===== src/rtl/rv32_pkg.sv =====
// Shared rv32 constants and the fetch-buffer entry type.
package rv32_pkg;

    localparam int XLEN   = 32;
    localparam int INST_W = 32;

    localparam logic [XLEN-1:0]   RESET_PC_DEFAULT = 32'h0000_0000;
    // Canonical addi x0,x0,0; decode injects it on bubbles.
    localparam logic [INST_W-1:0] NOP_INST         = 32'h0000_0013;

    // One buffered fetch: the instruction and the PC it was fetched from.
    typedef struct packed {
        logic [XLEN-1:0]   pc;
        logic [INST_W-1:0] inst;
    } fetch_entry_t;

    localparam int FETCH_ENTRY_W = XLEN + INST_W;

    // Jump targets must be word aligned; stray low bits are dropped.
    function automatic logic [XLEN-1:0] word_align(input logic [XLEN-1:0] addr);
        return {addr[XLEN-1:2], 2'b00};
    endfunction

endpackage


===== src/rtl/sync_fifo.sv =====
// Single-clock FIFO with synchronous flush and an occupancy count.
// DEPTH must be a power of two so the pointers wrap for free.
module sync_fifo #(
    parameter int WIDTH = 64,
    parameter int DEPTH = 2
) (
    input  logic                         clk,
    input  logic                         rst,
    input  logic                         flush,
    input  logic                         push,
    input  logic [WIDTH-1:0]             push_data,
    input  logic                         pop,
    output logic [WIDTH-1:0]             pop_data,
    output logic [$clog2(DEPTH+1)-1:0]   count
);

    localparam int PTR_W = (DEPTH > 1) ? $clog2(DEPTH) : 1;
    localparam int CNT_W = $clog2(DEPTH + 1);
    localparam logic [CNT_W-1:0] FULL_CNT = CNT_W'(DEPTH);

    logic [WIDTH-1:0] mem_q [DEPTH];
    logic [WIDTH-1:0] mem_d [DEPTH];
    logic [PTR_W-1:0] wr_ptr_q, wr_ptr_d;
    logic [PTR_W-1:0] rd_ptr_q, rd_ptr_d;
    logic [CNT_W-1:0] count_q, count_d;

    logic pop_ok;
    logic push_ok;

    assign pop_ok  = pop & (count_q != '0);
    // A push into a full FIFO is only legal when the head leaves the same cycle.
    assign push_ok = push & ((count_q != FULL_CNT) | pop_ok);

    // Next-state for pointers, count and storage; flush overrides everything.
    always_comb begin
        mem_d    = mem_q;
        wr_ptr_d = wr_ptr_q;
        rd_ptr_d = rd_ptr_q;
        count_d  = count_q;
        if (flush) begin
            wr_ptr_d = '0;
            rd_ptr_d = '0;
            count_d  = '0;
        end else begin
            if (push_ok) begin
                mem_d[wr_ptr_q] = push_data;
                wr_ptr_d        = wr_ptr_q + PTR_W'(1);
            end
            if (pop_ok) begin
                rd_ptr_d = rd_ptr_q + PTR_W'(1);
            end
            case ({push_ok, pop_ok})
                2'b10:   count_d = count_q + CNT_W'(1);
                2'b01:   count_d = count_q - CNT_W'(1);
                default: count_d = count_q;
            endcase
        end
    end

    // Control state register with synchronous reset.
    always_ff @(posedge clk) begin
        if (rst) begin
            wr_ptr_q <= '0;
            rd_ptr_q <= '0;
            count_q  <= '0;
        end else begin
            wr_ptr_q <= wr_ptr_d;
            rd_ptr_q <= rd_ptr_d;
            count_q  <= count_d;
        end
    end

    // Data storage needs no reset; count gates every read of it.
    always_ff @(posedge clk) begin
        mem_q <= mem_d;
    end

    assign pop_data = mem_q[rd_ptr_q];
    assign count    = count_q;

endmodule


===== src/rtl/inst_fetch.sv =====
// Instruction fetch: PC, ROM issue, redirect handling and the
// instruction buffer feeding decode over valid/ready.
module inst_fetch
    import rv32_pkg::*;
#(
    parameter logic [31:0] RESET_PC = RESET_PC_DEFAULT,
    parameter int          DEPTH    = 2
) (
    input  logic        clk,
    input  logic        rst,
    output logic        rom_req,
    output logic [31:0] rom_addr,
    input  logic [31:0] rom_rdata,
    input  logic        jump_en,
    input  logic [31:0] jump_addr,
    output logic        if_valid,
    output logic [31:0] if_inst,
    output logic [31:0] if_pc,
    input  logic        id_ready
);

    localparam int CNT_W = $clog2(DEPTH + 1);
    localparam int OCC_W = CNT_W + 1;
    localparam logic [OCC_W-1:0] OCC_LIMIT = OCC_W'(DEPTH);

    logic [XLEN-1:0] pc_q, pc_d;
    logic [XLEN-1:0] req_pc_q, req_pc_d;
    logic            inflight_q, inflight_d;

    logic             pop;
    logic             push;
    logic [CNT_W-1:0] fifo_count;
    logic [OCC_W-1:0] occupancy;
    fetch_entry_t     push_entry;
    fetch_entry_t     head_entry;
    logic [FETCH_ENTRY_W-1:0] head_raw;

    assign if_valid = (fifo_count != '0);
    assign pop      = if_valid & id_ready;

    // Slots that will be taken once the in-flight word lands, net of this cycle's pop.
    // Never negative: pop implies at least one buffered entry.
    assign occupancy = {1'b0, fifo_count}
                     + {{CNT_W{1'b0}}, inflight_q}
                     - {{CNT_W{1'b0}}, pop};

    assign rom_req  = !rst & !jump_en & (occupancy < OCC_LIMIT);
    assign rom_addr = pc_q;

    // A redirect kills the word returning this cycle.
    assign push       = inflight_q & !jump_en;
    assign push_entry = '{pc: req_pc_q, inst: rom_rdata};

    // PC advance / redirect and tracking of the outstanding ROM read.
    always_comb begin
        pc_d       = pc_q;
        req_pc_d   = req_pc_q;
        inflight_d = rom_req;
        if (jump_en) begin
            pc_d = word_align(jump_addr);
        end else if (rom_req) begin
            pc_d     = pc_q + 32'd4;
            req_pc_d = pc_q;
        end
    end

    // Fetch state register with synchronous reset.
    always_ff @(posedge clk) begin
        if (rst) begin
            pc_q       <= RESET_PC;
            req_pc_q   <= RESET_PC;
            inflight_q <= 1'b0;
        end else begin
            pc_q       <= pc_d;
            req_pc_q   <= req_pc_d;
            inflight_q <= inflight_d;
        end
    end

    sync_fifo #(
        .WIDTH (FETCH_ENTRY_W),
        .DEPTH (DEPTH)
    ) u_fifo (
        .clk       (clk),
        .rst       (rst),
        .flush     (jump_en),
        .push      (push),
        .push_data (push_entry),
        .pop       (pop),
        .pop_data  (head_raw),
        .count     (fifo_count)
    );

    assign head_entry = fetch_entry_t'(head_raw);
    assign if_inst    = head_entry.inst;
    assign if_pc      = head_entry.pc;

    // The issue rule reserves a slot for every outstanding read.
    a_no_push_when_full: assert property (
        @(posedge clk) disable iff (rst)
        !(push && (fifo_count == CNT_W'(DEPTH)))
    );

endmodule


===== config.mk =====
export PLATFORM = asap7
export DESIGN_NAME = inst_fetch
export DESIGN_NICKNAME = d
export VERILOG_FILES = /design/src/rtl/rv32_pkg.sv /design/src/rtl/sync_fifo.sv /design/src/rtl/inst_fetch.sv
export SDC_FILE = /design/constraint.sdc
export NUM_CORES = 1
export LEC_CHECK = 0
export BUFFER_PORTS_ARGS = -buffer_cell BUFx2_ASAP7_75t_R
export CAP_MARGIN = 30
export CELL_PAD_IN_SITES_DETAIL_PLACEMENT = 1
export CELL_PAD_IN_SITES_GLOBAL_PLACEMENT = 2
export CORE_MARGIN = 1.2
export CORE_UTILIZATION = 37
export CORNER = BC
export DETAILED_ROUTE_END_ITERATION = 8
export GPL_TIMING_DRIVEN = 0
export PLACE_DENSITY_LB_ADDON = 0.1
export SLEW_MARGIN = 20
export SYNTH_ARGS = -nofsm -noshare
export SYNTH_HDL_FRONTEND = slang
export SYNTH_SLANG_ARGS = --single-unit

===== constraint.sdc =====
# times in ps, capacitances in fF
create_clock -name clk -period 250 [get_ports clk]
set_input_delay 37.5 -clock clk [delete_from_list [all_inputs] [get_ports clk]]
set_output_delay 37.5 -clock clk [all_outputs]
set_load 2 [all_outputs]

==> impl_metrics.tcl, run 1 <==
set metrics [dict create \
    rsz0062_at_grt "yes" \
    grt_pass1_vias 9324 \
    maxSlewViolCount 0 \
    critical_path.startpoint "u_fifo.rd_ptr_q" \
    tightest_slew_ps 55.6 \
    dp_hpwl_um 2380 \
    crit_slowest_cell "DFFHQNx1" \
    synth_warnings 1 \
    coreArea_um2 333 \
    finalCriticalPeriod_ps 244 \
    cp-end-kind "primary output" \
    antenna_cells 0 \
    clk_latency_ps 65 \
    gp_congestion 0.541 \
    power.density_nw_per_um2 21500 \
    cp_cell_sequence "BUFx3, BUFx2, NAND2x1, OA21x2, BUFx2" \
    whs_path_depth 4 \
    cp_max_fo 10 \
    seq_area_um2 55.1 \
    dr_total_vias 9674 \
    drive_gt1_frac 0.465 \
    die_area_um2 436 \
    synth_cell_types 31 \
    hold_start "jump_addr[2]" \
    drt_pass1_iterations 4 \
    initial_core_util 0.380 \
    area_delta_synth_final_pct 23.3 \
    irDropWorstVdd_mv 6.12 \
    setup_viol 0 \
    grt_max_degree 19 \
    worstPathArrival_ps 206 \
    vias_per_cell 6.79 \
    worstReg2RegEnd "rom_addr[31]" \
    ant_nets 0 \
    clock_path_buffers 2 \
    slew_headroom 0.826 \
    worstPathRequired_ps 213 \
    avgSynthCellArea_um2 0.126 \
    synth_cells 1004 \
    whs_ps 3.91 \
    yosysSeqAreaShare 0.436 \
    die_x_um 20.9 \
    cp_common_cell "BUFx2" \
    hold_viol 0 \
    cts_root_buf "BUFx4" \
    hold_path_class "in -> reg" \
    cts_buffers 17 \
    status "finished clean" \
    fillers 2303 \
    reg2regPathDepth 8 \
    reg2reg_from "rom_addr[3]" \
    cts_sinks 189 \
    cap_violations 0 \
    p_leak_nw 97.8 \
    dp_slack_ps -18.1 \
    fin_ws_ps 6.50 \
    multi_input_area_um2 60.4 \
    io_buffers 157 \
    wl_um 3250 \
    start_kind "flip-flop" \
    num_rows 67 \
    fin_skew_ps 4.68 \
    layout.nets 1346 \
    ios 166 \
    drt_iter0_drc 174 \
    min_period_over_period 0.974 \
    crit_type "reg -> out" \
    grt_pass1_wl_um 4970 \
    ys_ff_latch 189 \
    grt_overflow_total 0 \
    whs_endpoint "rom_addr[2]" \
    cts_tree "built" \
    die_y_um 20.9 \
    clock.fmax_mhz 4110 \
    clk_pin_slew_ps 15 \
    drcViolationCount 0 \
    wl_per_cell_um 2.28 \
    mappedNetlistArea_um2 126 \
    gr-usage-all-layers 0.0907 \
    cts_max_level 4 \
    reg2reg_slack_ps 15 \
    cp_slowest_stage_delay_ps 35 \
]
-- registers in the layout, indices dropped and copies added, names as in the netlist --
signal           flops
u_fifo.count         2
req_pc_q            30
u_fifo.rd_ptr_q      1
u_fifo.mem_q       124
u_fifo.wr_ptr_q      1
rom_addr            30
inflight_q           1
-- final cells by class --
cell class	instances	share of cell area
multi-input cells	623	0.387
flip-flops and latches	189	0.354
repair buffers	253	0.119
clock buffers	29	0.0403
plain buffers	77	0.0397
inverters	113	0.0319
well taps	134	0.0251
clock inverters	3	0.00159
tie cells	4	0.00112
-- how the worst max path moves through the flow --
| stage | cells after the start | end | slack (ps) |
|---|---|---|---|
| after floorplan | 8 | rom_addr[31] | 27 |
| after global placement | 7 | rom_req | -19 |
| after detailed placement | 7 | rom_req | -18 |
| after CTS | 7 | rom_req | 0.5 |
| after global routing | 5 | if_inst[25] | -4 |
| final | 5 | if_inst[25] | 6 |
-- cell usage after synthesis --
cell type  instances  area [um2]
AO31x2             1       0.233
OR3x1             32        2.80
AO221x1            3       0.437
NAND2x1          119        10.4
OR3x2              1       0.102
AND2x2            56        4.90
INVx1            113        4.94
AOI211x1           1       0.175
BUFx3              1      0.0875
AO22x1             1       0.131
NOR2x1            52        4.55
OR5x1              3       0.350
OA211x2           46        5.37
OA21x2           119        12.1
AND4x1             1       0.102
AND3x1            11       0.962
BUFx2             73        5.32
OR4x1             15        1.53
OAI21x1            3       0.350
NOR3x1             1       0.160
OR2x2              8       0.700
AO33x2             1       0.146
AO21x1            93        8.14
AND5x1             1       0.117
BUFx6f             4       0.583
AO32x1            21        2.45
TIELOx1            1      0.0437
DFFHQNx1         189        55.1
XNOR2x2            2       0.321
AOI21x1           31        3.62
AOI22x1            1       0.146
-- metal layers --
metal / wire length [um] / up-vias / global-route usage / part of all wire
M1: - / 3886 / - / -
M2: 1400 / 5286 / 0.209 / 0.43
M3: 1550 / 417 / 0.185 / 0.48
M4: 201 / 85 / 0.0230 / 0.062
M5: 87 / 0 / 0.0218 / 0.027
M6: 0 / 0 / 0 / 0
M7: 0 / - / 0 / 0
-- cells by family (layout without fill, tap and decap cells) --
family	Yosys count	after routing	share of synthesized area
xor gates and xnor gates	2	2	0.00254
other	1	4	0.000346
AOI/OAI and AO/OA	321	321	0.264
buffers and inverters	191	475	0.0865
DFF	189	189	0.436
and+or+nand+nor	300	300	0.211
-- worst max-delay path: cells and delay by family (launching register included) --
kind                   cells  cell delay [ps]
DFF                        1               35
AOI/OAI and AO/OA          1               18
buffers and inverters      3               68
and+or+nand+nor            1               16
-- where the power goes --
group	internal [mW]	switching, mW
clock network	0.708	0.440
logic	0.394	0.311
registers	1.38	0.109
-- placed cells by master, fill, tap and decap left out, types with 2 or more instances in the layout --
cell type | Yosys | layout
AND2x2 | 56 | 56
AO221x1 | 3 | 3
INVx1 | 113 | 112
OR5x1 | 3 | 3
TIELOx1 | 1 | 4
XNOR2x2 | 2 | 2
BUFx2 | 73 | 313
OR4x1 | 15 | 15
BUFx3 | 1 | 10
AOI21x1 | 31 | 31
BUFx10 | 0 | 16
AO21x1 | 93 | 92
OAI21x1 | 3 | 3
BUFx4f | 0 | 7
OR3x1 | 32 | 32
DFFHQNx1 | 189 | 188
BUFx6f | 4 | 7
OR2x2 | 8 | 8
OA211x2 | 46 | 46
BUFx24 | 0 | 5
NOR2x1 | 52 | 52
NAND2x1 | 119 | 118
OA21x2 | 119 | 119
AO32x1 | 21 | 21
INVx3 | 0 | 3
AND3x1 | 11 | 11
-- metrics by stage --
stage	cells	power (mW)	util	TNS, ps	area, um2
final	1425	3.35	0.468	0	156
after floorplan	1007	2.02	-	0	127
after CTS	1423	3.37	0.467	0	156
after global routing	1425	3.44	0.468	-79.4	156
after detailed placement	1298	2.20	0.426	-18.1	142
after global placement	1298	2.20	0.426	-19.1	142
-- timing repair --
item,CTS,global route
endpoints found under the hold margin,89,0
pin swaps,1,0
setup buffers,4,2
hold buffers,90,0
gates resized for setup,17,5
endpoints found under the setup margin,41,58
No activity file was read; power rests on OpenSTA's default activity.
==> run 2, diff against run 1 <==
--- a/config.mk
+++ b/config.mk
@@ -20,2 +20,4 @@
 export SYNTH_HDL_FRONTEND = slang
+export SYNTH_HIERARCHICAL = 1
+export SYNTH_MINIMUM_KEEP_SIZE = 0
 export SYNTH_SLANG_ARGS = --single-unit
==> constraint.sdc (replaced) <==
# times in ps, capacitances in fF
create_clock -name clk -period 250 [get_ports clk]
set_input_delay 12.5 -clock clk [delete_from_list [all_inputs] [get_ports clk]]
set_output_delay 12.5 -clock clk [all_outputs]
set_load 2 [all_outputs]
==> impl_metrics.tcl, run 2 <==
set metrics [dict create \
    die_x_um 21.8 \
    cp_max_fo 9 \
    ios 166 \
    cp_slowest_stage_delay_ps 54 \
    grt_pass1_vias 11084 \
    cap_violations 0 \
    status "finished clean" \
    whs_ps 1.59 \
    min_period_over_period 0.956 \
    io_buffers 161 \
    hold_viol 0 \
    start_kind "flip-flop" \
    cp-end-kind "flip-flop" \
    wl_um 4070 \
    regMostFlops "u_fifo/mem_q" \
    crit_type "reg -> reg" \
    whs_endpoint "rom_addr[17]" \
    synthArstFlopShare 0 \
    worstPathArrival_ps 300 \
    finalCriticalPeriod_ps 239 \
    worstPathRequired_ps 311 \
    netlist_top_cells_count "201 x INVx1, 193 x DFFHQNx1, 137 x OA21x2" \
    die_area_um2 477 \
    wl_per_cell_um 2.44 \
    cp_common_cell "OR5x1" \
    dp_slack_ps -14.7 \
    fin_skew_ps 5.00 \
    gp_congestion 0.551 \
    synth_warnings 33 \
    grt_pass1_wl_um 6100 \
    maxSlewViolCount 0 \
    setup_viol 0 \
    ant_nets 0 \
    drt_iter0_drc 314 \
    drt_pass1_iterations 4 \
    ys.flop_type "DFFHQNx1" \
    yosysSeqAreaShare 0.403 \
    netlist.area_leader.share 0.403 \
    final_common_cell "BUFx2" \
    place_area_um2 156 \
    cp_cell_sequence "OR5x1, BUFx6f, OR4x2, OR5x1, XNOR2x1, AO21x2" \
    crit_slowest_cell "DFFHQNx1" \
    num_rows 71 \
    coreArea_um2 372 \
    crit_family "simple AND/OR/NAND/NOR gates" \
    reg2regPathDepth 6 \
    hold_path_class "in -> reg" \
    clk_latency_ps 66 \
    avgSynthCellArea_um2 0.123 \
    ys_ff_latch 193 \
    rsz0062_at_grt "no" \
    reg2reg_slack_ps 11 \
    whs_path_depth 5 \
    grt_max_degree 22 \
    dr_total_vias 11375 \
    irDropWorstVdd_mv 7.32 \
    final_cell_mix "414 x BUFx2, 201 x INVx1, 191 x DFFHQNx1, 137 x OA21x2, 104 x NAND2x1" \
    clock.fmax_mhz 4180 \
    tightest_slew_ps 53.8 \
    initial_core_util 0.376 \
    die_y_um 21.8 \
    layout.nets 1579 \
    cts_root_buf "BUFx4" \
    hold_start "jump_addr[17]" \
    area_delta_synth_final_pct 26.2 \
    cts_sinks 193 \
    slew_headroom 0.832 \
    cts_buffers 17 \
    drive_gt1_frac 0.487 \
    design_area_um2 176 \
    fin_ws_ps 11.0 \
    clock_path_buffers 2 \
    drcViolationCount 0 \
    power.density_nw_per_um2 21300 \
    cts_tree "built" \
    worstReg2RegEnd "rom_addr[22]" \
    synth.most_common_cell "INVx1" \
    post-route-util 0.475 \
    clk_pin_slew_ps 17 \
    synth_cells 1138 \
    p_leak_nw 111 \
    mappedNetlistArea_um2 140 \
    grt_overflow_total 0 \
    path_buf_inv 1 \
    antenna_cells 0 \
    ys_top_cells_by_area "DFFHQNx1 40%, OA21x2 10%, NAND2x1 6.5%" \
    synth_largest_area_cell "DFFHQNx1" \
    vias_per_cell 6.83 \
    synth_cell_types 38 \
    cts_max_level 4 \
    gr-usage-all-layers 0.102 \
    reg2reg_from "rom_addr[4]" \
    largest_reg_flops 128 \
    power_mw 3.76 \
    dp_hpwl_um 2900 \
]
run 2: changes by cell type in the layout (fill, tap and decap cells not counted), sizes merged, moves of 18 or more:
cell | before | now
OR4 | 15 | 78
BUF | 359 | 477
NOR2 | 52 | 26
OA21 | 119 | 137
AND4 | 1 | 66
AND2 | 56 | 11
AOI21 | 31 | 6
INV | 116 | 213
run 2: through the flow:
step / setup TNS (ps) / std cells
4_1_cts: 0 / 1664
3_5_place_dp: -1462 / 1446
3_3_place_gp: -1382 / 1446
6_report: 0 / 1666
5_1_grt: 0 / 1666
2_1_floorplan: 0 / 1143
run 2: per-layer routing:
metal,wire (um),GRT usage
M3,1990,0.212
M2,1760,0.234
M5,81,0.0201
M4,233,0.0249
M6,0,0
M7,0,0
run 2: area by class of cell:
| type | instances | area [um2] |
|---|---|---|
| timing repair buffer | 350 | 25.6 |
| buffer | 103 | 9.40 |
| fill | 2637 | 195 |
| tap | 142 | 4.14 |
| clock buffer | 24 | 5.90 |
| tie | 6 | 0.262 |
| inverter | 204 | 9.07 |
| timing repair inverter | 1 | 0.0875 |
| multi-input combinational | 635 | 64.9 |
| clock inverter | 8 | 0.831 |
| sequential | 193 | 56.3 |
run 2: where the power goes:
| part | leakage (nW) | total (mW) | internal, mW | switching (mW) |
|---|---|---|---|---|
| clock network | 6.47 | 1.19 | 0.704 | 0.488 |
| registers | 31.1 | 1.61 | 1.50 | 0.113 |
| logic | 73.3 | 0.951 | 0.519 | 0.432 |
run 2: repair_timing:
item	in CTS	in global routing
gates cloned	0	1
setup buffers	2	1
endpoints found under the hold margin	98	0
gates resized for setup	4	3
hold buffers	186	0
setup endpoints to repair	1	3
run 2: worst min-delay path, cell delays in order:
cell	delay, ps
BUFx2	10
BUFx2	12
AND2x2	12
AO21x1	12
OA211x2	21
run 2: worst max-delay path by stage:
stage,startpoint,to,cells past startpoint
floorplan,rom_addr[4],rom_addr[22],6
global placement,jump_en,u_fifo/mem_q[59],10
CTS,u_fifo/count[0],rom_req,6
finish,rom_addr[4],rom_addr[22],6
detailed placement,jump_en,u_fifo/mem_q[5],10
global route,u_fifo/rd_ptr_q,if_inst[11],5
run 2: kinds of logic after synthesis:
kind of cell              count (synthesis)  synth area share
and+or+nand+nor                         319             0.217
AOI/OAI and AO/OA                       310             0.240
buffers and inverters                   309             0.133
DFF                                     193             0.403
xor gates and xnor gates                  6           0.00709
other                                     1          0.000313
